$ cat config.mk
export PLATFORM = asap7
export DESIGN_NAME = trap_sequencer
export DESIGN_NICKNAME = d
export VERILOG_FILES = /design/src/rtl/trap_pkg.sv /design/src/rtl/trap_priority_enc.sv /design/src/rtl/trap_sequencer.sv
export SDC_FILE = /design/constraint.sdc
export NUM_CORES = 1
export LEC_CHECK = 0
export BUFFER_PORTS_ARGS = -buffer_cell BUFx2_ASAP7_75t_R
export CAP_MARGIN = 25
export CORE_ASPECT_RATIO = 0.9
export CORE_MARGIN = 1.5
export CORE_UTILIZATION = 40
export CORNER = TC
export CTS_BUF_LIST = BUFx4_ASAP7_75t_R BUFx8_ASAP7_75t_R
export DETAILED_ROUTE_END_ITERATION = 10
export GPL_TIMING_DRIVEN = 1
export PLACE_DENSITY = 0.79
export SYNTH_ARGS = -nofsm -noshare
export SYNTH_HDL_FRONTEND = slang
export SYNTH_SLANG_ARGS = --single-unit
$ cat constraint.sdc
# times in ps, capacitances in fF
create_clock -name clk_in -period 260 [get_ports clk_in]
set_input_delay 52 -clock clk_in [delete_from_list [all_inputs] [get_ports clk_in]]
set_output_delay 52 -clock clk_in [all_outputs]
set_load 0.5 [all_outputs]
$ cat src/rtl/trap_pkg.sv
// Shared encodings for the machine-mode trap sequencer: FSM states, PC-source
// selects, mcause codes and the SYSTEM-instruction fields used to decode ecall/ebreak/mret.
package trap_pkg;

  typedef enum logic [1:0] {
    ST_RESET       = 2'b00,
    ST_OPERATING   = 2'b01,
    ST_TRAP_TAKEN  = 2'b10,
    ST_TRAP_RETURN = 2'b11
  } trap_state_t;

  localparam logic [1:0] PC_BOOT = 2'b00;
  localparam logic [1:0] PC_NEXT = 2'b01;
  localparam logic [1:0] PC_TRAP = 2'b10;
  localparam logic [1:0] PC_EPC  = 2'b11;

  localparam int unsigned CAUSE_INT_EXT          = 11;
  localparam int unsigned CAUSE_INT_SW           = 3;
  localparam int unsigned CAUSE_INT_TIMER        = 7;
  localparam int unsigned CAUSE_ILLEGAL          = 2;
  localparam int unsigned CAUSE_MISALIGNED_INSTR = 0;
  localparam int unsigned CAUSE_ECALL            = 11;
  localparam int unsigned CAUSE_EBREAK           = 3;
  localparam int unsigned CAUSE_MISALIGNED_STORE = 6;
  localparam int unsigned CAUSE_MISALIGNED_LOAD  = 4;

  localparam logic [4:0] SYSTEM_OPCODE = 5'b11100;
  localparam logic [4:0] ECALL_RS2     = 5'd0;
  localparam logic [4:0] EBREAK_RS2    = 5'd1;
  localparam logic [4:0] MRET_RS2      = 5'd2;
  localparam logic [6:0] MRET_FUNCT7   = 7'b0011000;

endpackage

$ cat src/rtl/trap_priority_enc.sv
// Fixed-priority selection among pending interrupts and synchronous exceptions;
// yields the trap request plus the interrupt flag and cause code of the winner.
module trap_priority_enc
  import trap_pkg::*;
#(
  parameter int unsigned CAUSE_W = 4
) (
  input  logic               eip_in,
  input  logic               sip_in,
  input  logic               tip_in,
  input  logic               illegal_in,
  input  logic               misaligned_instr_in,
  input  logic               misaligned_load_in,
  input  logic               misaligned_store_in,
  input  logic               ecall_in,
  input  logic               ebreak_in,
  output logic               trap_req_c,
  output logic               i_or_e_c,
  output logic [CAUSE_W-1:0] cause_c
);

  always_comb begin
    trap_req_c = 1'b1;
    i_or_e_c   = 1'b0;
    cause_c    = '0;
    if (eip_in) begin
      i_or_e_c = 1'b1;
      cause_c  = CAUSE_W'(CAUSE_INT_EXT);
    end else if (sip_in) begin
      i_or_e_c = 1'b1;
      cause_c  = CAUSE_W'(CAUSE_INT_SW);
    end else if (tip_in) begin
      i_or_e_c = 1'b1;
      cause_c  = CAUSE_W'(CAUSE_INT_TIMER);
    end else if (illegal_in) begin
      cause_c = CAUSE_W'(CAUSE_ILLEGAL);
    end else if (misaligned_instr_in) begin
      cause_c = CAUSE_W'(CAUSE_MISALIGNED_INSTR);
    end else if (ecall_in) begin
      cause_c = CAUSE_W'(CAUSE_ECALL);
    end else if (ebreak_in) begin
      cause_c = CAUSE_W'(CAUSE_EBREAK);
    end else if (misaligned_store_in) begin
      cause_c = CAUSE_W'(CAUSE_MISALIGNED_STORE);
    end else if (misaligned_load_in) begin
      cause_c = CAUSE_W'(CAUSE_MISALIGNED_LOAD);
    end else begin
      trap_req_c = 1'b0;
    end
  end

endmodule

$ cat src/rtl/trap_sequencer.sv
// Machine-mode trap entry / mret return sequencer driving PC select, flush and CSR strobes.
// Optional build macro TRAP_VECTORED_EN adds vec_mode_in / vec_offset_out for vectored mtvec.
module trap_sequencer
  import trap_pkg::*;
#(
  parameter int unsigned FLUSH_CYCLES = 2,
  parameter int unsigned CAUSE_W      = 4
) (
  input  logic               clk_in,
  input  logic               rst_in,
  input  logic               illegal_instr_in,
  input  logic               misaligned_instr_in,
  input  logic               misaligned_load_in,
  input  logic               misaligned_store_in,
  input  logic [4:0]         opcode_6_to_2_in,
  input  logic [2:0]         funct3_in,
  input  logic [6:0]         funct7_in,
  input  logic [4:0]         rs1_adder_in,
  input  logic [4:0]         rs2_adder_in,
  input  logic [4:0]         rd_adder_in,
  input  logic [2:0]         irq_in,
  input  logic [2:0]         ip_in,
  input  logic [2:0]         ie_in,
  input  logic               mie_in,
`ifdef TRAP_VECTORED_EN
  input  logic               vec_mode_in,
  output logic [5:0]         vec_offset_out,
`endif
  output logic [1:0]         pc_src_out,
  output logic               flush_out,
  output logic               instret_inc_out,
  output logic               set_epc_out,
  output logic               set_cause_out,
  output logic               mie_clear_out,
  output logic               mie_set_out,
  output logic               trap_taken_out,
  output logic               i_or_e_out,
  output logic [CAUSE_W-1:0] cause_out,
  output logic               misaligned_exception_out
);

  localparam int unsigned CNT_W = $clog2(FLUSH_CYCLES + 1);

  trap_state_t        state, state_nxt;
  logic [CNT_W-1:0]   cnt, cnt_nxt;
  logic               sys_base, ecall, ebreak, mret;
  logic [2:0]         irq_pend;
  logic               trap_req_c, i_or_e_c;
  logic [CAUSE_W-1:0] cause_c;
  logic               dwell_first, dwell_last;

  // SYSTEM-instruction decode; the three encodings differ only in rs2/funct7.
  assign sys_base = (opcode_6_to_2_in == SYSTEM_OPCODE) && (rs1_adder_in == 5'd0) &&
                    (rd_adder_in == 5'd0) && (funct3_in == 3'd0);
  assign ecall    = sys_base && (rs2_adder_in == ECALL_RS2)  && (funct7_in == 7'd0);
  assign ebreak   = sys_base && (rs2_adder_in == EBREAK_RS2) && (funct7_in == 7'd0);
  assign mret     = sys_base && (rs2_adder_in == MRET_RS2)   && (funct7_in == MRET_FUNCT7);

  // Bit order {external, timer, software}; globally masked by mstatus.MIE.
  assign irq_pend = {3{mie_in}} & ie_in & (irq_in | ip_in);

  trap_priority_enc #(.CAUSE_W(CAUSE_W)) u_prio (
    .eip_in              (irq_pend[2]),
    .sip_in              (irq_pend[0]),
    .tip_in              (irq_pend[1]),
    .illegal_in          (illegal_instr_in),
    .misaligned_instr_in (misaligned_instr_in),
    .misaligned_load_in  (misaligned_load_in),
    .misaligned_store_in (misaligned_store_in),
    .ecall_in            (ecall),
    .ebreak_in           (ebreak),
    .trap_req_c          (trap_req_c),
    .i_or_e_c            (i_or_e_c),
    .cause_c             (cause_c)
  );

  assign dwell_first = (cnt == CNT_W'(FLUSH_CYCLES));
  assign dwell_last  = (cnt <= CNT_W'(1));

  always_ff @(posedge clk_in) begin
    if (!rst_in) begin
      state                    <= ST_RESET;
      cnt                      <= '0;
      cause_out                <= '0;
      i_or_e_out               <= 1'b0;
      misaligned_exception_out <= 1'b0;
`ifdef TRAP_VECTORED_EN
      vec_offset_out           <= '0;
`endif
    end else begin
      state                    <= state_nxt;
      cnt                      <= cnt_nxt;
      misaligned_exception_out <= misaligned_instr_in | misaligned_load_in | misaligned_store_in;
      if (trap_taken_out) begin
        cause_out  <= cause_c;
        i_or_e_out <= i_or_e_c;
`ifdef TRAP_VECTORED_EN
        vec_offset_out <= (i_or_e_c && vec_mode_in) ? 6'({cause_c, 2'b00}) : '0;
`endif
      end
    end
  end

  always_comb begin
    state_nxt       = state;
    cnt_nxt         = cnt;
    pc_src_out      = PC_BOOT;
    flush_out       = 1'b0;
    instret_inc_out = 1'b0;
    set_epc_out     = 1'b0;
    set_cause_out   = 1'b0;
    mie_clear_out   = 1'b0;
    mie_set_out     = 1'b0;
    trap_taken_out  = 1'b0;
    case (state)
      ST_RESET: begin
        flush_out = 1'b1;
        state_nxt = ST_OPERATING;
      end
      ST_OPERATING: begin
        pc_src_out      = PC_NEXT;
        instret_inc_out = 1'b1;
        if (trap_req_c) begin
          trap_taken_out  = 1'b1;
          instret_inc_out = 1'b0;
          cnt_nxt         = CNT_W'(FLUSH_CYCLES);
          state_nxt       = ST_TRAP_TAKEN;
        end else if (mret) begin
          instret_inc_out = 1'b0;
          cnt_nxt         = CNT_W'(FLUSH_CYCLES);
          state_nxt       = ST_TRAP_RETURN;
        end
      end
      ST_TRAP_TAKEN: begin
        pc_src_out    = PC_TRAP;
        flush_out     = 1'b1;
        set_epc_out   = dwell_first;
        set_cause_out = dwell_first;
        mie_clear_out = dwell_first;
        cnt_nxt       = dwell_last ? '0 : cnt - CNT_W'(1);
        if (dwell_last) state_nxt = ST_OPERATING;
      end
      ST_TRAP_RETURN: begin
        pc_src_out  = PC_EPC;
        flush_out   = 1'b1;
        mie_set_out = dwell_first;
        cnt_nxt     = dwell_last ? '0 : cnt - CNT_W'(1);
        if (dwell_last) state_nxt = ST_OPERATING;
      end
      default: state_nxt = ST_RESET;
    endcase
  end

endmodule

$ cat asap7_excerpts/config.mk
# Some lines of asap7/config.mk
# The design's config.mk overrides what is set with ?=.
export DONT_USE_CELLS          = *x1p*_ASAP7* *xp*_ASAP7*
export DONT_USE_CELLS          += SDF* ICG*
export PLACE_DENSITY ?= 0.60
export MIN_ROUTING_LAYER       ?= M2
export MIN_CLK_ROUTING_LAYER   ?= M4
export MAX_ROUTING_LAYER       ?= M7
$ cat asap7_excerpts/tech.lef
# Some lines of asap7/lef/asap7_tech_1x_201209.lef
LAYER M2
  TYPE ROUTING ;
  DIRECTION HORIZONTAL ;
  WIDTH 0.018 ;
  PITCH 0.045 0.036 ;
END M2
LAYER M3
  TYPE ROUTING ;
  DIRECTION VERTICAL ;
  PITCH 0.036 ;
  WIDTH 0.018 ;
END M3
LAYER M4
  TYPE ROUTING ;
  DIRECTION HORIZONTAL ;
  PITCH 0.048 ;
  WIDTH 0.024 ;
END M4
LAYER M5
  TYPE ROUTING ;
  DIRECTION VERTICAL ;
  PITCH 0.048 ;
  WIDTH 0.024 ;
END M5
LAYER M6
  TYPE ROUTING ;
  DIRECTION HORIZONTAL ;
  PITCH 0.064 ;
  WIDTH 0.032 ;
END M6
LAYER M7
  TYPE ROUTING ;
  DIRECTION VERTICAL ;
  PITCH 0.064 ;
  WIDTH 0.032 ;
  TYPE ROUTING ;
  DIRECTION VERTICAL ;
END M7
# Some lines of asap7/lef/asap7sc7p5t_28_R_1x_220121a.lef
SITE asap7sc7p5t
  CLASS CORE ;
  SIZE 0.054 BY 0.270 ;
END asap7sc7p5t
$ cat asap7_excerpts/setRC.tcl
# Some lines of asap7/setRC.tcl
# kohm/um and fF/um, for estimates until the routed wires are extracted.
set_layer_rc -layer M2 -resistance 4.62311E-02 -capacitance 1.84542E-01
set_layer_rc -layer M3 -resistance 3.63251E-02 -capacitance 1.53955E-01
set_layer_rc -layer M4 -resistance 2.03083E-02 -capacitance 1.89434E-01
set_layer_rc -layer M5 -resistance 1.93005E-02 -capacitance 1.71593E-01
set_layer_rc -layer M6 -resistance 1.18619E-02 -capacitance 1.76146E-01
set_layer_rc -layer M7 -resistance 1.25311E-02 -capacitance 1.47030E-01
set_wire_rc -signal -resistance 3.23151E-02 -capacitance 1.73323E-01
set_wire_rc -clock -resistance 5.13971E-02 -capacitance 1.44549E-01
$ cat asap7_excerpts/cells.lib
/* Excerpt of the cell library that the flow read, with its values unchanged. It holds, for a
   selection of cell families, the type with the most total area after synthesis of run 1. It also
   covers part of the worst setup path after synthesis of run 1. Some of that path's arcs have their
   delay table, with only the index points near the path's slews and loads. The other tables are
   samples, cut to their first index points. All files have the units and conditions of the first.
   Other cells, attributes and tables are omitted. */
/* asap7/lib/NLDM/asap7sc7p5t_AO_RVT_TT_nldm_211120.lib.gz */
library (asap7sc7p5t_AO_RVT_TT_nldm_211120) {
  delay_model : table_lookup;
  capacitive_load_unit (1,ff);
  leakage_power_unit : "1pW";
  time_unit : "1ps";
  voltage_unit : "1V";
  nom_temperature : 25;
  nom_voltage : 0.7;
  operating_conditions (PVT_0P7V_25C) {
    process : 1;
    temperature : 25;
    voltage : 0.7;
  }
  lu_table_template (delay_template_7x7_x1) {
    variable_1 : input_net_transition;
    variable_2 : total_output_net_capacitance;
  }
  cell (AO21x2_ASAP7_75t_R) {
    area : 0.10206;
    pin (Y) {
      direction : output;
      function : "(A1 * A2) + (B)";
      timing () {
        related_pin : "A2";
        timing_sense : positive_unate;
        timing_type : combinational;
        cell_fall (delay_template_7x7_x1) {
          index_1 ("20, 40");
          index_2 ("1.44, 2.88, 5.76, 11.52");
          values ( \
            "28.0026, 31.4617, 37.1796, 47.2686", \
            "33.9511, 37.398, 43.0959, 53.2107" \
          );
        }
      }
    }
    pin (A1) {
      direction : input;
      capacitance : 0.556339;
      rise_capacitance : 0.556339;
      fall_capacitance : 0.548766;
    }
    pin (A2) {
      direction : input;
      capacitance : 0.5718;
      rise_capacitance : 0.5718;
      fall_capacitance : 0.571398;
    }
    pin (B) {
      direction : input;
      capacitance : 0.572446;
      rise_capacitance : 0.565206;
      fall_capacitance : 0.572446;
    }
  }
}
/* asap7/lib/NLDM/asap7sc7p5t_INVBUF_RVT_TT_nldm_220122.lib.gz */
library (asap7sc7p5t_INVBUF_RVT_TT_nldm_211120) {
  lu_table_template (delay_template_7x7_x1) {
    variable_1 : input_net_transition;
    variable_2 : total_output_net_capacitance;
  }
  cell (INVx1_ASAP7_75t_R) {
    area : 0.04374;
    leakage_power () {
      value : 51.1588;
    }
    pin (Y) {
      direction : output;
      function : "!A";
    }
    pin (A) {
      direction : input;
      capacitance : 0.619928;
      rise_capacitance : 0.619928;
      fall_capacitance : 0.619647;
    }
  }
  cell (INVx2_ASAP7_75t_R) {
    area : 0.05832;
    pin (Y) {
      direction : output;
      function : "!A";
      timing () {
        related_pin : "A";
        timing_sense : negative_unate;
        timing_type : combinational;
        cell_rise (delay_template_7x7_x1) {
          index_1 ("10, 20");
          index_2 ("1.44, 2.88");
          values ( \
            "8.27935, 11.1874", \
            "11.0707, 14.8192" \
          );
        }
      }
    }
    pin (A) {
      direction : input;
      capacitance : 1.19281;
      rise_capacitance : 1.19281;
      fall_capacitance : 1.19161;
    }
  }
}
/* asap7/lib/NLDM/asap7sc7p5t_OA_RVT_TT_nldm_211120.lib.gz */
library (asap7sc7p5t_OA_RVT_TT_nldm_211120) {
  cell (OA211x2_ASAP7_75t_R) {
    area : 0.11664;
    leakage_power () {
      value : 158.446;
    }
    pin (Y) {
      direction : output;
      function : "(A1 * B * C) + (A2 * B * C)";
    }
    pin (A1) {
      direction : input;
      capacitance : 0.488092;
      rise_capacitance : 0.483123;
      fall_capacitance : 0.488092;
    }
    pin (A2) {
      direction : input;
      capacitance : 0.516908;
      rise_capacitance : 0.516651;
      fall_capacitance : 0.516908;
    }
    pin (B) {
      direction : input;
      capacitance : 0.393812;
      rise_capacitance : 0.393812;
      fall_capacitance : 0.387549;
    }
    pin (C) {
      direction : input;
      capacitance : 0.404454;
      rise_capacitance : 0.404454;
      fall_capacitance : 0.395856;
    }
  }
}
/* asap7/lib/NLDM/asap7sc7p5t_SEQ_RVT_TT_nldm_220123.lib */
library (asap7sc7p5t_SEQ_RVT_TT_nldm_220123) {
  power_lut_template (passive_power_template_7x1) {
    variable_1 : input_transition_time;
  }
  cell (DFFHQNx1_ASAP7_75t_R) {
    area : 0.2916;
    leakage_power () {
      value : 229.737;
    }
    pin (QN) {
      direction : output;
      function : "IQN";
    }
    pin (CLK) {
      direction : input;
      capacitance : 0.474736;
      rise_capacitance : 0.474467;
      fall_capacitance : 0.474736;
      internal_power () {
        when : "(!D * !QN)";
        fall_power (passive_power_template_7x1) {
          index_1 ("5, 10, 20");
          values ( \
            "0.573837, 0.570405, 0.564506" \
          );
        }
      }
    }
    pin (D) {
      direction : input;
      capacitance : 0.558822;
      rise_capacitance : 0.558822;
      fall_capacitance : 0.555706;
    }
    ff (IQN,IQNN) {
      clocked_on : "CLK";
      next_state : "!D";
    }
  }
}
/* asap7/lib/NLDM/asap7sc7p5t_SIMPLE_RVT_TT_nldm_211120.lib.gz */
library (asap7sc7p5t_SIMPLE_RVT_TT_nldm_211120) {
  lu_table_template (delay_template_7x7_x1) {
    variable_1 : input_net_transition;
    variable_2 : total_output_net_capacitance;
  }
  power_lut_template (power_template_7x7_x1) {
    variable_1 : input_transition_time;
    variable_2 : total_output_net_capacitance;
  }
  cell (OR4x1_ASAP7_75t_R) {
    area : 0.10206;
    leakage_power () {
      value : 88.8269;
    }
    pin (Y) {
      direction : output;
      function : "(A) + (B) + (C) + (D)";
      timing () {
        related_pin : "A";
        timing_sense : positive_unate;
        timing_type : combinational;
        cell_fall (delay_template_7x7_x1) {
          index_1 ("10, 20, 40, 80");
          index_2 ("0.72, 1.44, 2.88, 5.76");
          values ( \
            "32.5444, 36.6141, 43.2247, 54.2586", \
            "34.8746, 38.9533, 45.5377, 56.5837", \
            "40.6072, 44.657, 51.1899, 62.2446", \
            "49.3428, 53.5045, 60.4767, 71.8602" \
          );
        }
      }
      timing () {
        related_pin : "D";
        timing_sense : positive_unate;
        timing_type : combinational;
        cell_fall (delay_template_7x7_x1) {
          index_1 ("5, 10, 20, 40, 80");
          index_2 ("1.44, 2.88, 5.76");
          values ( \
            "40.7448, 47.3437, 58.3922", \
            "41.7428, 48.3407, 59.393", \
            "43.6281, 50.2253, 61.2706", \
            "47.0284, 53.5922, 64.6341", \
            "52.0525, 58.8766, 70.0989" \
          );
        }
      }
      internal_power () {
        related_pin : "D";
        rise_power (power_template_7x7_x1) {
          index_1 ("5, 10, 20");
          index_2 ("0.72, 1.44");
          values ( \
            "0.0961952, 0.100153", \
            "0.0931204, 0.0968892", \
            "0.0891498, 0.0918894" \
          );
        }
      }
    }
    pin (A) {
      direction : input;
      capacitance : 0.596175;
      rise_capacitance : 0.596175;
      fall_capacitance : 0.592498;
    }
    pin (B) {
      direction : input;
      capacitance : 0.551855;
      rise_capacitance : 0.541074;
      fall_capacitance : 0.551855;
    }
    pin (C) {
      direction : input;
      capacitance : 0.547777;
      rise_capacitance : 0.537029;
      fall_capacitance : 0.547777;
    }
    pin (D) {
      direction : input;
      capacitance : 0.567232;
      rise_capacitance : 0.554792;
      fall_capacitance : 0.567232;
    }
  }
}
# Yosys cells after proc, flatten, opt, wreduce, memory -nomap -nowiden
# Index checks and enable logic that the tools add are counted.
dict set report totals {
  reg_bits 10
  out_inout_bits 15
  word_cells 80
}
dict set report op_classes {
  add_sub_neg 1
  magnitude_cmp 1
  n_eq_ne 10
  n_mux 38
  bitwise_logic 5
  reduce_logical 20
}
# operator n
set ops {}
lappend ops {{2-to-1 mux 4 bit} 8}
lappend ops {{2-to-1 mux 1 bit} 20}
lappend ops {{logical NOT 5 bit} 3}
lappend ops {{2-to-1 mux 2 bit} 6}
lappend ops {{case mux 2 bit (3 select lines)} 2}
lappend ops {{logical AND 1 bit} 9}
lappend ops {{== test 7 x 5 -> 1 bit, second input constant} 1}
lappend ops {{logical NOT 7 bit} 1}
lappend ops {{bitwise AND 3 bit} 2}
lappend ops {{== test 2 bit, second input constant} 3}
lappend ops {{== test 5 x 1 -> 1 bit, second input constant} 1}
lappend ops {{== test 5 x 2 -> 1 bit, second input constant} 1}
lappend ops {{== test 5 bit, second input constant} 1}
lappend ops {{case mux 2 bit (2 select lines)} 1}
lappend ops {{AND reduction 2 bit} 2}
lappend ops {{logical NOT 3 bit} 1}
lappend ops {{2-to-1 mux 3 bit} 1}
lappend ops {{!= test 3 bit, second input constant} 1}
lappend ops {{bitwise OR 3 bit} 1}
lappend ops {{OR reduction 3 bit} 1}
lappend ops {{== test 2 x 1 -> 1 bit, second input constant} 1}
lappend ops {{<= comparator 2 x 1 -> 1 bit, second input constant} 1}
lappend ops {{logical NOT 2 bit} 1}
lappend ops {{!= test 2 x 1 -> 1 bit, second input constant} 1}
lappend ops {{other kinds (4)} 5}

# Depth between registers and ports, before layout
# Gate-level depths: netlist of run 1.
dict set report logic_depth {
  word_depth 15
  mapped_depth 6
  ltp_nobuf 6
}

# Modules after synthesis
# Synthesis of run 1 repeated with hierarchy kept, for this count alone.
dict set report hier_totals {
  cells_unflattened 94
  area_unflattened_um2 10.221
}
# mod n_inst cells_each area_each_um2 seq_area_each_um2
set modules_own_cells {}
lappend modules_own_cells {trap_sequencer 1 77 8.704 2.916}
lappend modules_own_cells {trap_priority_enc 1 17 1.516 0.000}

# Least setup slack after synthesis of run 1
# Ideal clock, no wire load.
dict set report synth_timing {
  path_kind {input to output}
  start {in rs1_adder_in[2]}
  end {out trap_taken_out}
  arrival_ps 225.9
  required_ps 208.0
  slack_ps -17.9
  path_stages 5
  n_path_buf 0
  path_cell_list {OR4x1 OR4x1 OR4x1 AO21x2 INVx2}
}
dict set report synth_between {
  elab_chain_len 15
  word_cells_on_any_way 17
  cone_classes {mux: 9; reduce/logical: 8}
}
# item line_no
set synth_lines {}
lappend synth_lines {{from (decl)} trap_sequencer.sv:18} ;# input logic [4:0] rs1_adder_in,
lappend synth_lines {{logical NOT 5 bit (*)} trap_sequencer.sv:53} ;# assign sys_base = (opcode_6_to_2_in == SYSTEM_OPCODE) && (rs1_adder_in == 5'd0) &&
lappend synth_lines {{logical AND 1 bit (*) (2 in series)} trap_sequencer.sv:53}
lappend synth_lines {{logical AND 1 bit (*)} trap_sequencer.sv:54} ;# (rd_adder_in == 5'd0) && (funct3_in == 3'd0);
lappend synth_lines {{logical AND 1 bit (2 in series)} trap_sequencer.sv:56} ;# assign ebreak = sys_base && (rs2_adder_in == EBREAK_RS2) && (funct7_in == 7'd0);
lappend synth_lines {{2-to-1 mux 1 bit} trap_priority_enc.sv:41} ;# end else if (ebreak_in) begin
lappend synth_lines {{2-to-1 mux 1 bit (*)} trap_priority_enc.sv:39} ;# end else if (ecall_in) begin
lappend synth_lines {{2-to-1 mux 1 bit (*)} trap_priority_enc.sv:37} ;# end else if (misaligned_instr_in) begin
lappend synth_lines {{2-to-1 mux 1 bit (*)} trap_priority_enc.sv:35} ;# end else if (illegal_in) begin
lappend synth_lines {{2-to-1 mux 1 bit (*)} trap_priority_enc.sv:32} ;# end else if (tip_in) begin
lappend synth_lines {{2-to-1 mux 1 bit (*)} trap_priority_enc.sv:29} ;# end else if (sip_in) begin
lappend synth_lines {{2-to-1 mux 1 bit (*)} trap_priority_enc.sv:26} ;# if (eip_in) begin
lappend synth_lines {{2-to-1 mux 1 bit (*)} trap_sequencer.sv:123} ;# if (trap_req_c) begin
lappend synth_lines {{2-to-1 mux 1 bit (*)} trap_sequencer.sv:115} ;# case (state)
lappend synth_lines {{to (decl)} trap_sequencer.sv:36} ;# output logic trap_taken_out,
# Every way passes the cells marked *; elsewhere a longest branch is shown, timed or not.

# Worst setup path after layout of run 1
dict set report layout_timing {
  start {in funct7_in[5]}
  end {out trap_taken_out}
}
dict set report layout_between {
  elab_chain_len 11
  word_cells_on_any_way 12
  cone_classes {mux: 9; reduce/logical: 3}
}
# item line_no
set layout_lines {}
lappend layout_lines {{from (decl)} trap_sequencer.sv:17} ;# input logic [6:0] funct7_in,
lappend layout_lines {{logical NOT 7 bit (*)} {trap_sequencer.sv:55, trap_sequencer.sv:56}}
lappend layout_lines {{logical AND 1 bit} trap_sequencer.sv:56}
lappend layout_lines {{2-to-1 mux 1 bit} trap_priority_enc.sv:41}
lappend layout_lines {{2-to-1 mux 1 bit (*)} trap_priority_enc.sv:39}
lappend layout_lines {{2-to-1 mux 1 bit (*)} trap_priority_enc.sv:37}
lappend layout_lines {{2-to-1 mux 1 bit (*)} trap_priority_enc.sv:35}
lappend layout_lines {{2-to-1 mux 1 bit (*)} trap_priority_enc.sv:32}
lappend layout_lines {{2-to-1 mux 1 bit (*)} trap_priority_enc.sv:29}
lappend layout_lines {{2-to-1 mux 1 bit (*)} trap_priority_enc.sv:26}
lappend layout_lines {{2-to-1 mux 1 bit (*)} trap_sequencer.sv:123}
lappend layout_lines {{2-to-1 mux 1 bit (*)} trap_sequencer.sv:115}
# Marks and branches as above.

# Cells and area after synthesis of run 1, for the excerpt's cell types
# cell n total_area_um2
set synth_cells_by_type {}
lappend synth_cells_by_type {DFFHQNx1 10 2.916}
lappend synth_cells_by_type {OR4x1 12 1.225}
lappend synth_cells_by_type {INVx1 22 0.962}
lappend synth_cells_by_type {OA211x2 7 0.816}
lappend synth_cells_by_type {AO21x2 1 0.102}
lappend synth_cells_by_type {INVx2 1 0.058}
lappend synth_cells_by_type {{types not in the excerpt (17)} 50 5.190}
lappend synth_cells_by_type {{all cells} 103 11.270}

# Cell delays on the worst setup path before layout of run 1
# Ideal clock, no wire load.
dict set report synth_path_start {
  path_kind {input to output}
  input_arrival_ps 52.0
}
# cell arc edges input_slew_ps fanout load_fF cell_delay_ps
set synth_arcs {}
lappend synth_arcs {OR4x1 {D to Y} {fall to fall} 0.0 2 1.58 40.4}
lappend synth_arcs {OR4x1 {D to Y} {fall to fall} 20.2 3 1.77 45.2}
lappend synth_arcs {OR4x1 {A to Y} {fall to fall} 21.4 3 2.21 42.9}
lappend synth_arcs {AO21x2 {A2 to Y} {fall to fall} 24.3 5 3.86 34.7}
lappend synth_arcs {INVx2 {A to Y} {fall to rise} 19.6 2 1.37 10.8}
dict set report synth_path_end {
  arrival_ps 225.9
  required_ps 208.0
  slack_ps -17.9
}

==> reports/metrics.json, run 1 <==
{
  "detailed_routing": {
    "route.vias.total": 1322,
    "wl_m3_um": 180,
    "vias_per_cell": 5.72,
    "first_pass_iters": 2,
    "m4RoutedLength_um": 27,
    "totalWireLength_um": 375,
    "post_route_ant_nets": 0,
    "detail_route.drc_violations": 0,
    "drt-wirelength-per-cell_um": 1.62,
    "drt_iter0_markers": 26,
    "wire_length_on_m2_um": 124
  },
  "setup_path": {
    "timing_worst_setup_path_type": "input port to output pin",
    "critical_path.most_common_cell": "OR4x1",
    "crit_path_max_incr_delay_ps": 46,
    "critical-path-slowest-cell": "OR4x1",
    "timing.critical_path.cells": "BUFx6f > OR4x1 > OR4x1 > OR4x1 > AO21x2 > INVx2 > BUFx3",
    "crit_fanout": 3,
    "timing.critical_path.to_type": "output pin",
    "timing.critical_path.required_ps": 208,
    "critical-path-top-delay-family": "simple AND/OR/NAND/NOR gates",
    "critical_path_buf_inv_count": 3,
    "crit_path_start_kind": "input port",
    "worstPathArrival_ps": 246
  },
  "layout": {
    "multi_input_area_um2": 7.17,
    "seqCellArea_um2": 2.92,
    "final_net_count": 242,
    "fillerInstances": 156,
    "most_common_library_cell_in_the_layout_ignoring_fill_and_taps": "BUFx2",
    "finalInstanceArea_um2": 20.2,
    "post_route_cells_drive_above_1_share_pct": 60.0,
    "flow.area_growth_from_synthesis_pct": 78.9,
    "finalCoreUtilization_pct": 74.6,
    "diodes": 0,
    "layout_common_cells": "51 x BUFx2, 35 x BUFx3, 21 x INVx1"
  },
  "yosys": {
    "synth_top_cell_area_share_pct": 25.9,
    "seq_area_frac_synth_pct": 25.9,
    "post_synth_instance_area_um2": 11.3,
    "ys_dominant_reg_cell": "DFFHQNx1",
    "yosys.area.top_type": "DFFHQNx1",
    "yosys_register_bits": 10,
    "post_synth_inst_count": 103,
    "synth-async-reset-ratio_pct": 0,
    "warnings_synthesis": 1,
    "synthesized_nets": 149,
    "syn_avg_cell_area_um2": 0.109,
    "cells_taking_the_most_area_after_synthesis": "DFFHQNx1 26%, OR4x1 11%, INVx1 8.5%",
    "synthDistinctLibCells": 23
  },
  "pwr": {
    "internal_power_uw": 121,
    "switching_share_pct": 25.5,
    "comb_power_share_pct": 36.1,
    "clockPowerShare_pct": 30.3,
    "total_power_uw": 163,
    "cellPowerDensity_nw_per_um2": 8080,
    "ir_worst_vdd_v": 0.00476,
    "sequentialPowerShare_pct": 33.6,
    "p_sw_uw": 41.6,
    "power_leakage_uw": 0.0196
  },
  "floorplan": {
    "floorplan.initialDensity_pct": 41.7,
    "fp.dieH_um": 8.04,
    "die_x_extent_um": 8.60,
    "core-area_um2": 27.0,
    "placement_rows": 18,
    "die_area_um2": 69.1,
    "io_pins": 61
  },
  "timing": {
    "finalClockSkew_ps": 1.51,
    "worst-slew-pin-transition_ps": 37.2,
    "worst_relative_slew_slack_pct": 88.4,
    "timing.final.setup_violations": 2,
    "maxSlewViolCount": 0,
    "fin_crit_sh_pct": 114,
    "fin_worst_hold_slack_ps": 36.6,
    "setup_repair_after_global_routing_missed_its_margin": "true",
    "period_needed_ps": 298,
    "fmax_mhz": 3360,
    "timing_hold_violations_final": 0,
    "setup_slack_ps": -37.5
  },
  "placement": {
    "post_place_setup_slack_ps": -43.6,
    "hpwlAfterDp_um": 331,
    "port_buffers": 60,
    "placed_cell_areas_um2": 18.7,
    "gp_routability_congestion": 0.501
  },
  "cts": {
    "cts_max_path_buffers": 2,
    "postCtsHoldBufs": 0,
    "clk_latency_ps": 47,
    "clk_pin_slew_worst_paths_ps": 15,
    "htree_num_levels": 1,
    "clk_root_buffer_cell": "BUFx4",
    "cts-buffers-inserted": 3,
    "tritoncts": "built",
    "numClockSinks": 10
  },
  "grt": {
    "grt_max_degree": 11,
    "overflow": 0,
    "first_global_vias": 1392,
    "gr-usage-all-layers_pct": 6.25,
    "grt_first_pass_wirelength_um": 575
  },
  "outcome": {
    "outcome": "finished, violations left",
    "violations": "negative setup slack"
  },
  "hold_path": {
    "hp-class": "input port to flop"
  },
  "job": {
    "cap_violations": 0
  }
}
==> what timing repair did <==
item / in CTS / in global routing
hold endpoints to repair: 0 / 0
pin swaps: 7 / 6
setup endpoints to repair: 3 / 5
gates resized for setup: 12 / 9
setup buffers: 2 / 4
==> synth_stat cells, drive strengths merged, types with 2 or more instances <==
master	count
AO32	2
NOR2	8
AND4	2
OR4	12
OR2	2
OR3	5
DFFHQN	10
BUF	3
OAI21	2
NOR3	2
AND3	5
AO21	6
AND2	4
OA21	4
AOI211	2
INV	23
OA211	7
==> metrics by stage <==
step	std cells	setup TNS (ps)
final	231	-61.1
after global routing	231	-69.3
after CTS	227	-64.4
after detailed placement	221	-204
after global placement	221	-171
after floorplan	103	-17.9
==> sequential cells by signal (all words and copies together) (netlist names) <==
signal,flops
cnt,2
state,2
cause_out,4
i_or_e_out,1
misaligned_exception_out,1
==> cell type report <==
cell class                      count  share of cell area [%]
Sequential cell                    10                    14.5
Inverter                           23                    5.13
Clock buffer                        4                    2.39
Tap cell                           36                    5.21
Timing Repair Buffer               91                    37.2
Multi-Input combinational cell     67                    35.6
==> final timing paths <==
| path | from | end | slack (ps) | depth (start not counted) |
|---|---|---|---|---|
| max | funct7_in[5] | trap_taken_out | -38 | 7 |
| min | rst_in | cnt[0] | 37 | 2 |
| max reg2reg | state[0] | cause_out[3] | 61 | 6 |
| min reg2reg | i_or_e_out | i_or_e_out | 58 | 1 |
==> power groups by stage <==
stage	clock (uW)	sequential [uW]	combinational [uW]
5_1_grt	52.1	54.8	61.5
2_1_floorplan	0	56.1	24.2
6_report	49.4	54.7	58.9
3_3_place_gp	0	55.6	54.5
3_5_place_dp	0	55.7	55.5
4_1_cts	49.1	54.5	57.6
==> routing by layer <==
layer | global-route usage (%) | part of all wire, % | up-vias
M1 | - | - | 553
M6 | 0 | 0 | 0
M7 | 0 | 0 | -
M5 | 5.20 | 11 | 0
M3 | 13.0 | 48 | 80
M2 | 10.4 | 33 | 650
M4 | 2.07 | 7.2 | 39
==> cell families after synthesis <==
kind of cell           share of synthesized area, %
buffers and inverters                          11.0
AO/OA/AOI/OAI                                  27.9
AND/OR/NAND/NOR                                35.2
flip-flops                                     25.9
==> worst register-to-register path: stages (launching register included) <==
cell and delay [ps]:
DFFHQNx1 57, INVx2 13, AND2x2 23, INVx1 15, AO21x2 31, BUFx3 22, OA211x2 32
Note: power is estimated with default switching activity, not from simulation.
==> run 2, diff against run 1 <==
==> constraint.sdc (replaced) <==
# times in ps, capacitances in fF
create_clock -name clk_in -period 250 [get_ports clk_in]
set_input_delay 50 -clock clk_in [delete_from_list [all_inputs] [get_ports clk_in]]
set_output_delay 50 -clock clk_in [all_outputs]
set_load 0.5 [all_outputs]
==> run 2 against run 1 <==
Net effect: the run still ends with negative setup slack unresolved; clock power up 4.5%; first-iteration DRC count unchanged; flip-flop and latch count unchanged; total power up 5.6%; wire length down 6.1%; combinational power up 7.6%; sequential share of layout area about the same; critical path depth unchanged; clock-buffer cell count unchanged; hold slack worse by 2.4 ps; clock skew down 0.23 ps; largest cell class is now multi-input combinational cells.
==> reports/metrics.json, run 2 (same netlist as run 1, synthesis figures left out) <==
{
  "layout": {
    "diodes": {"value": 0, "change": "unchanged"},
    "fin_cells": {"value": 229, "change": "was 231"},
    "layout_common_cells": {"value": "51 x BUFx2, 33 x BUFx3, 20 x INVx1", "change": "was 51 x BUFx2, 35 x BUFx3, 21 x INVx1"},
    "post_route_cells_drive_above_1_share": {"value": 60.6, "unit": "%", "change": "was 60.0%"},
    "most_common_library_cell_in_the_layout_ignoring_fill_and_taps": {"value": "BUFx2", "change": "unchanged"},
    "biggest_register": {"value": "cause_out", "change": "unchanged"},
    "flow.area_growth_from_synthesis": {"value": 79.2, "unit": "%", "change": "was 78.9%"},
    "final_net_count": {"value": 240, "change": "was 242"},
    "finalCoreUtilization": {"value": 74.7, "unit": "%", "change": "was 74.6%"},
    "max_ffs_per_register": {"value": 4, "change": "unchanged"},
    "biggestRegsByFlops": {"value": "cause_out: 4 flops, cnt: 2 flops, state: 2 flops", "change": "unchanged"},
    "fillerInstances": {"value": 144, "change": "was 156"}
  },
  "grt": {
    "grt_max_degree": {"value": 11, "change": "unchanged"},
    "overflow": {"value": 0, "change": "unchanged"},
    "gr-usage-all-layers": {"value": 6.13, "unit": "%", "change": "was 6.25%"},
    "grt_first_pass_wirelength": {"value": 560, "unit": "um", "change": "was 575 um"},
    "first_global_vias": {"value": 1289, "change": "was 1,392"}
  },
  "placement": {
    "gp_routability_congestion": {"value": 0.510, "change": "was 0.501"},
    "hpwlAfterDp": {"value": 319, "unit": "um", "change": "was 331 um"},
    "port_buffers": {"value": 60, "change": "unchanged"},
    "dpl.cell_count": {"value": 221, "change": "unchanged"}
  },
  "setup_path": {
    "reg2reg_slack": {"value": 55, "unit": "ps", "change": "was 61 ps"},
    "crit_fanout": {"value": 3, "change": "unchanged"},
    "critPathCapture": {"value": "trap_taken_out", "change": "unchanged"},
    "r2r_depth": {"value": 6, "change": "unchanged"},
    "crit_path_start_kind": {"value": "input port", "change": "unchanged"},
    "timing.critical_path.to_type": {"value": "output pin", "change": "unchanged"},
    "worstReg2RegStart": {"value": "state[0]", "change": "unchanged"},
    "timing.critical_path.required": {"value": 200, "unit": "ps", "change": "was 208 ps"},
    "regToRegEndpoint": {"value": "cause_out[3]", "change": "unchanged"},
    "timing_worst_setup_path_type": {"value": "input port to output pin", "change": "unchanged"},
    "worstPathArrival": {"value": 247, "unit": "ps", "change": "was 246 ps"},
    "crit_path_start": {"value": "funct3_in[2]", "change": "was funct7_in[5]"}
  },
  "cts": {
    "cts_max_path_buffers": {"value": 2, "change": "unchanged"},
    "htree_num_levels": {"value": 1, "change": "unchanged"},
    "clk_root_buffer_cell": {"value": "BUFx4", "change": "unchanged"},
    "tritoncts": {"value": "built", "change": "unchanged"},
    "clk_pin_slew_worst_paths": {"value": 15, "unit": "ps", "change": "about the same"},
    "clk_latency": {"value": 47, "unit": "ps", "change": "about the same"},
    "cts-buffers-inserted": {"value": 3, "change": "unchanged"},
    "numClockSinks": {"value": 10, "change": "unchanged"}
  },
  "floorplan": {
    "die_x_extent": {"value": 8.60, "unit": "um", "change": "unchanged"},
    "placement_rows": {"value": 18, "change": "unchanged"},
    "core-area": {"value": 27.0, "unit": "um2", "change": "unchanged"},
    "io_pins": {"value": 61, "change": "unchanged"},
    "die_area": {"value": 69.1, "unit": "um2", "change": "unchanged"},
    "floorplan.initialDensity": {"value": 41.7, "unit": "%", "change": "unchanged"},
    "fp.dieH": {"value": 8.04, "unit": "um", "change": "unchanged"}
  },
  "pwr": {
    "total_power": {"value": 172, "unit": "uW", "change": "was 163 uW"},
    "power_leakage": {"value": 0.0195, "unit": "uW", "change": "was 0.0196 uW"},
    "cellPowerDensity": {"value": 8520, "unit": "nW/um2", "change": "was 8080 nW/um2"},
    "ir_worst_vdd": {"value": 0.00538, "unit": "V", "change": "was 0.00476 V"}
  },
  "timing": {
    "setup_repair_after_global_routing_missed_its_margin": {"value": "true", "change": "unchanged"},
    "fin_tns_setup": {"value": -77.9, "unit": "ps", "change": "was -61.1 ps"},
    "worst-slew-pin-transition": {"value": 42.3, "unit": "ps", "change": "was 37.2 ps"},
    "fmax_mhz": 3360,
    "fin_crit_sh_pct": 119,
    "fin_worst_hold_slack": {"value": 34.2, "unit": "ps", "change": "was 36.6 ps"},
    "timing_hold_violations_final": {"value": 0, "change": "unchanged"},
    "maxSlewViolCount": {"value": 0, "change": "unchanged"},
    "period_needed_ps": 297,
    "timing.final.setup_violations": {"value": 2, "change": "unchanged"},
    "worst_relative_slew_slack": {"value": 86.8, "unit": "%", "change": "was 88.4%"},
    "finalClockSkew": {"value": 1.27, "unit": "ps", "change": "was 1.51 ps"},
    "setup_slack": {"value": -47.4, "unit": "ps", "change": "was -37.5 ps"}
  },
  "job": {
    "cap_violations": {"value": 0, "change": "unchanged"}
  },
  "outcome": {
    "outcome": {"value": "finished, violations left", "change": "unchanged"},
    "violations": {"value": "negative setup slack", "change": "unchanged"}
  },
  "detailed_routing": {
    "drt-wirelength-per-cell": {"value": 1.54, "unit": "um", "change": "was 1.62 um"},
    "route.vias.total": {"value": 1319, "change": "was 1,322"},
    "totalWireLength": {"value": 352, "unit": "um", "change": "was 375 um"},
    "drt_iter0_markers": {"value": 26, "change": "unchanged"},
    "detail_route.drc_violations": {"value": 0, "change": "unchanged"},
    "vias_per_cell": {"value": 5.76, "change": "was 5.72"},
    "first_pass_iters": {"value": 3, "change": "was 2"},
    "post_route_ant_nets": {"value": 0, "change": "unchanged"}
  },
  "hold_path": {
    "hp-class": {"value": "input port to flop", "change": "unchanged"}
  }
}
[run 2: cell types whose count changed in the layout (fill, tap and decap cells not counted), sizes merged]
cell	delta
BUF	-2
[run 2: area by class of cell]
class	instances	area, um2	area share [%]
multi-input combinational	67	7.35	36.4
timing repair buffer	89	7.33	36.3
sequential	10	2.92	14.4
inverter	23	1.06	5.27
tap	36	1.05	5.20
clock buffer	4	0.481	2.38
[run 2: worst max-delay path: stages]
cell and delay, ps:
BUFx6f 12, OR4x1 41, OR4x1 47, OR4x1 41, AO21x2 30, INVx2 10
BUFx3 16
[run 2: power breakdown]
| part | leakage, uW | internal (uW) | switching [uW] |
|---|---|---|---|
| Clock | 0.000597 | 34.8 | 16.8 |
| Combinational | 0.0166 | 39.1 | 24.3 |
| Sequential | 0.00225 | 54.0 | 3.06 |
[run 2: how the worst min path moves through the flow]
stage                          start         end  slack, ps  cells after the start
after floorplan           i_or_e_out  i_or_e_out         58                      1
after global placement    i_or_e_out  i_or_e_out         60                      1
after detailed placement  i_or_e_out  i_or_e_out         63                      1
after CTS                     rst_in      cnt[0]         33                      2
after global routing          rst_in      cnt[0]         33                      2
final                         rst_in      cnt[0]         34                      2
[run 2: per-stage QoR]
step / area (um2) / worst slack (ps)
global placement: 18.7 / -46.7
floorplan: 11.3 / -23.7
CTS: 19.8 / -47.4
finish: 20.2 / -47.4
global route: 20.2 / -51.0
detailed placement: 18.7 / -48.8
[run 2: timing repair]
| action | 4_1_cts | 5_1_grt |
|---|---|---|
| endpoints found under the setup margin | 6 | 6 |
| setup buffers | 2 | 2 |
| pin swaps | 7 | 5 |
| resized for setup | 18 | 6 |
| gates cloned | 0 | 0 |
| hold buffers | 0 | 0 |
[run 2: metal layers]
layer / vias up / global-route usage, % / wire length (um)
M1: 549 / - / -
M7: - / 0 / 0
M3: 83 / 12.0 / 168
M5: 0 / 4.38 / 34
M2: 649 / 11.2 / 120
M4: 38 / 2.53 / 28
M6: 0 / 0 / 0
==> run 3, diff against run 2 <==
--- a/config.mk
+++ b/config.mk
@@ -18,3 +18,4 @@
 export SYNTH_ARGS = -nofsm -noshare
 export SYNTH_HDL_FRONTEND = slang
 export SYNTH_SLANG_ARGS = --single-unit
+export TNS_END_PERCENT = 1
==> run 3 against run 2 <==
Net effect: the run still ends with negative setup slack unresolved; critical path depth did not move; maximum frequency grew 0.89%; utilization fell by 0.97 points; clock-buffer cell count is the same; die area is the same; hold slack improved by 0.81 ps; flip-flop and latch count unchanged; total power down 2.3%; critical path type unchanged.
==> reports/metrics.json, run 3 (same netlist as run 1, synthesis figures left out) <==
{
  "pwr": {
    "sequentialPowerShare": {"value": 33.8, "unit": "%", "change": "was 33.2%"},
    "power_leakage": {"value": 0.0191, "unit": "uW", "change": "was 0.0195 uW"},
    "cellPowerDensity": {"value": 8440, "unit": "nW/um2", "change": "was 8520 nW/um2"},
    "internal_power": {"value": 125, "unit": "uW", "change": "was 128 uW"},
    "ir_worst_vdd": {"value": 0.00455, "unit": "V", "change": "was 0.00538 V"},
    "p_sw": {"value": 42.8, "unit": "uW", "change": "was 44.2 uW"},
    "switching_share": {"value": 25.4, "unit": "%", "change": "was 25.7%"},
    "comb_power_share": {"value": 35.9, "unit": "%", "change": "was 36.8%"},
    "clockPowerShare": {"value": 30.3, "unit": "%", "change": "was 30.0%"}
  },
  "timing": {
    "worst-slew-pin-transition": {"value": 36.5, "unit": "ps", "change": "was 42.3 ps"},
    "setup_repair_after_global_routing_missed_its_margin": {"value": "true", "change": "unchanged"},
    "maxSlewViolCount": {"value": 0, "change": "unchanged"},
    "fin_crit_sh": {"value": 118, "unit": "%", "change": "was 119%"},
    "setup_slack": {"value": -44.7, "unit": "ps", "change": "was -47.4 ps"},
    "fmax": {"value": 3390, "unit": "MHz", "change": "was 3360 MHz"},
    "timing.final.setup_violations": {"value": 3, "change": "was 2"},
    "period_needed": {"value": 295, "unit": "ps", "change": "was 297 ps"},
    "fin_worst_hold_slack": {"value": 35.0, "unit": "ps", "change": "was 34.2 ps"},
    "worst_relative_slew_slack": {"value": 88.6, "unit": "%", "change": "was 86.8%"},
    "finalClockSkew": {"value": 1.37, "unit": "ps", "change": "was 1.27 ps"},
    "timing_hold_violations_final": {"value": 0, "change": "unchanged"}
  },
  "setup_path": {
    "critical-path-top-delay-family": {"value": "simple AND/OR/NAND/NOR gates", "change": "unchanged"},
    "worstReg2RegStart": {"value": "state[0]", "change": "unchanged"},
    "crit_path_max_incr_delay": {"value": 46, "unit": "ps", "change": "was 47 ps"},
    "r2r_depth": {"value": 6, "change": "unchanged"},
    "timing.critical_path.cells": {"value": "BUFx6f > OR4x1 > OR4x1 > OR4x1 > AO21x2 > INVx2 > BUFx3", "change": "unchanged"},
    "reg2reg_slack": {"value": 50, "unit": "ps", "change": "was 55 ps"},
    "critical_path.most_common_cell": {"value": "OR4x1", "change": "unchanged"},
    "critical_path_buf_inv_count": {"value": 3, "change": "unchanged"},
    "worstPathArrival": {"value": 245, "unit": "ps", "change": "was 247 ps"},
    "timing.critical_path.to_type": {"value": "output pin", "change": "unchanged"},
    "crit_path_start_kind": {"value": "input port", "change": "unchanged"},
    "regToRegEndpoint": {"value": "cause_out[3]", "change": "unchanged"},
    "critical-path-slowest-cell": {"value": "OR4x1", "change": "unchanged"},
    "crit_fanout": {"value": 3, "change": "unchanged"},
    "crit_path_start": {"value": "rd_adder_in[3]", "change": "was funct3_in[2]"},
    "timing_worst_setup_path_type": {"value": "input port to output pin", "change": "unchanged"},
    "timing.critical_path.required": {"value": 200, "unit": "ps", "change": "about the same"}
  },
  "layout": {
    "most_common_library_cell_in_the_layout_ignoring_fill_and_taps": {"value": "BUFx2", "change": "unchanged"},
    "biggest_register": {"value": "cause_out", "change": "unchanged"},
    "finalInstanceArea": {"value": 19.9, "unit": "um2", "change": "was 20.2 um2"},
    "fillerInstances": {"value": 159, "change": "was 144"},
    "post_route_cells_drive_above_1_share": {"value": 60.1, "unit": "%", "change": "was 60.6%"},
    "flow.area_growth_from_synthesis": {"value": 76.8, "unit": "%", "change": "was 79.2%"},
    "final_net_count": {"value": 240, "change": "unchanged"},
    "diodes": {"value": 0, "change": "unchanged"},
    "biggestRegsByFlops": {"value": "cause_out: 4 flops, cnt: 2 flops, state: 2 flops", "change": "unchanged"},
    "fin_cells": {"value": 229, "change": "unchanged"},
    "layout_common_cells": {"value": "52 x BUFx2, 33 x BUFx3, 20 x INVx1", "change": "was 51 x BUFx2, 33 x BUFx3, 20 x INVx1"},
    "max_ffs_per_register": {"value": 4, "change": "unchanged"}
  },
  "floorplan": {
    "die_x_extent": {"value": 8.60, "unit": "um", "change": "unchanged"},
    "core-area": {"value": 27.0, "unit": "um2", "change": "unchanged"},
    "die_area": {"value": 69.1, "unit": "um2", "change": "unchanged"},
    "placement_rows": {"value": 18, "change": "unchanged"},
    "fp.dieH": {"value": 8.04, "unit": "um", "change": "unchanged"},
    "floorplan.initialDensity": {"value": 41.7, "unit": "%", "change": "unchanged"},
    "io_pins": {"value": 61, "change": "unchanged"}
  },
  "placement": {
    "placed_cell_areas": {"value": 18.7, "unit": "um2", "change": "unchanged"},
    "gp_routability_congestion": {"value": 0.501, "change": "was 0.510"},
    "hpwlAfterDp": {"value": 329, "unit": "um", "change": "was 319 um"},
    "port_buffers": {"value": 60, "change": "unchanged"},
    "dpl.cell_count": {"value": 221, "change": "unchanged"}
  },
  "cts": {
    "htree_num_levels": {"value": 1, "change": "unchanged"},
    "clk_latency": {"value": 47, "unit": "ps", "change": "about the same"},
    "tritoncts": {"value": "built", "change": "unchanged"},
    "cts_max_path_buffers": {"value": 2, "change": "unchanged"},
    "numClockSinks": {"value": 10, "change": "unchanged"},
    "clk_root_buffer_cell": {"value": "BUFx4", "change": "unchanged"},
    "cts-buffers-inserted": {"value": 3, "change": "unchanged"},
    "clk_pin_slew_worst_paths": {"value": 15, "unit": "ps", "change": "about the same"}
  },
  "detailed_routing": {
    "vias_per_cell": {"value": 5.72, "change": "was 5.76"},
    "totalWireLength": {"value": 369, "unit": "um", "change": "was 352 um"},
    "drt-wirelength-per-cell": {"value": 1.61, "unit": "um", "change": "was 1.54 um"},
    "post_route_ant_nets": {"value": 0, "change": "unchanged"},
    "detail_route.drc_violations": {"value": 0, "change": "unchanged"},
    "first_pass_iters": {"value": 2, "change": "was 3"},
    "route.vias.total": {"value": 1311, "change": "was 1,319"},
    "drt_iter0_markers": {"value": 21, "change": "was 26"}
  },
  "hold_path": {
    "hold_start": {"value": "rst_in", "change": "unchanged"},
    "min_delay_path_depth": {"value": 2, "change": "unchanged"},
    "hp-class": {"value": "input port to flop", "change": "unchanged"},
    "timing.hold.worst_endpoint": {"value": "cnt[0]", "change": "unchanged"}
  },
  "grt": {
    "overflow": {"value": 0, "change": "unchanged"},
    "grt_first_pass_wirelength": {"value": 589, "unit": "um", "change": "was 560 um"},
    "grt_max_degree": {"value": 11, "change": "unchanged"},
    "gr-usage-all-layers": {"value": 6.37, "unit": "%", "change": "was 6.13%"},
    "first_global_vias": {"value": 1384, "change": "was 1,289"}
  },
  "outcome": {
    "violations": {"value": "negative setup slack", "change": "unchanged"},
    "outcome": {"value": "finished, violations left", "change": "unchanged"}
  },
  "job": {
    "cap_violations": {"value": 0, "change": "unchanged"}
  }
}
==> run 3: cell types whose count changed in the layout (fill, tap and decap cells not counted) <==
cell | before | now
AND3x4 | 1 | 0
AND2x4 | 1 | 0
AND3x1 | 4 | 5
INVx3 | 1 | 0
AND2x2 | 3 | 4
INVx2 | 2 | 3
BUFx2 | 51 | 52
BUFx6f | 5 | 4
==> run 3: how the worst max path moves through the flow <==
stage	end	slack [ps]	depth (start not counted)
2_1_floorplan	trap_taken_out	-24	5
4_1_cts	trap_taken_out	-47	7
3_5_place_dp	trap_taken_out	-50	7
6_report	trap_taken_out	-45	7
5_1_grt	trap_taken_out	-52	7
3_3_place_gp	trap_taken_out	-47	7
==> run 3: timing repair <==
action | CTS | global route
hold buffers | 0 | 0
setup endpoints to repair | 6 | 6
setup buffers | 3 | 1
pin swaps | 5 | 4
cloned | 0 | 0
gates resized for setup | 13 | 6
==> run 3: metrics by stage <==
step	util, %	setup slack (ps)	power, uW	setup TNS (ps)
finish	73.7	-44.7	168	-78.7
floorplan	-	-23.9	83.5	-28.4
global route	73.7	-52.0	174	-104
global placement	69.0	-46.7	114	-247
CTS	72.9	-47.2	168	-80.5
detailed placement	69.0	-49.9	116	-280
==> run 3: cell type report <==
type	count	area, um2	area share, %
repair buffers	89	7.26	36.4
multi-input cells	67	7.17	36.0
flip-flops and latches	10	2.92	14.6
inverters	23	1.05	5.27
well taps	36	1.05	5.27
clock buffers	4	0.481	2.41
==> run 3: metal layers <==
| metal | wire length (um) | GRT usage [%] |
|---|---|---|
| M2 | 116 | 10.4 |
| M3 | 173 | 13.1 |
| M4 | 38 | 2.99 |
| M5 | 40 | 4.73 |
| M6 | 0 | 0 |
| M7 | 0 | 0 |
==> run 3: worst reg2reg max path, stage delays in order, from the launching register on <==
cell	delay, ps
DFFHQNx1	57
INVx2	17
AND2x2	27
INVx2	11
AO21x2	29
BUFx3	22
OA211x2	32
==> run 3: power by group through the flow <==
| stage | registers, uW | logic (uW) | clock network (uW) |
|---|---|---|---|
| after global placement | 57.8 | 56.7 | 0 |
| final | 56.8 | 60.4 | 51.0 |
| after CTS | 56.9 | 59.8 | 51.5 |
| after detailed placement | 57.9 | 57.8 | 0 |
| after floorplan | 58.3 | 25.2 | 0 |
| after global routing | 57.0 | 63.3 | 53.8 |
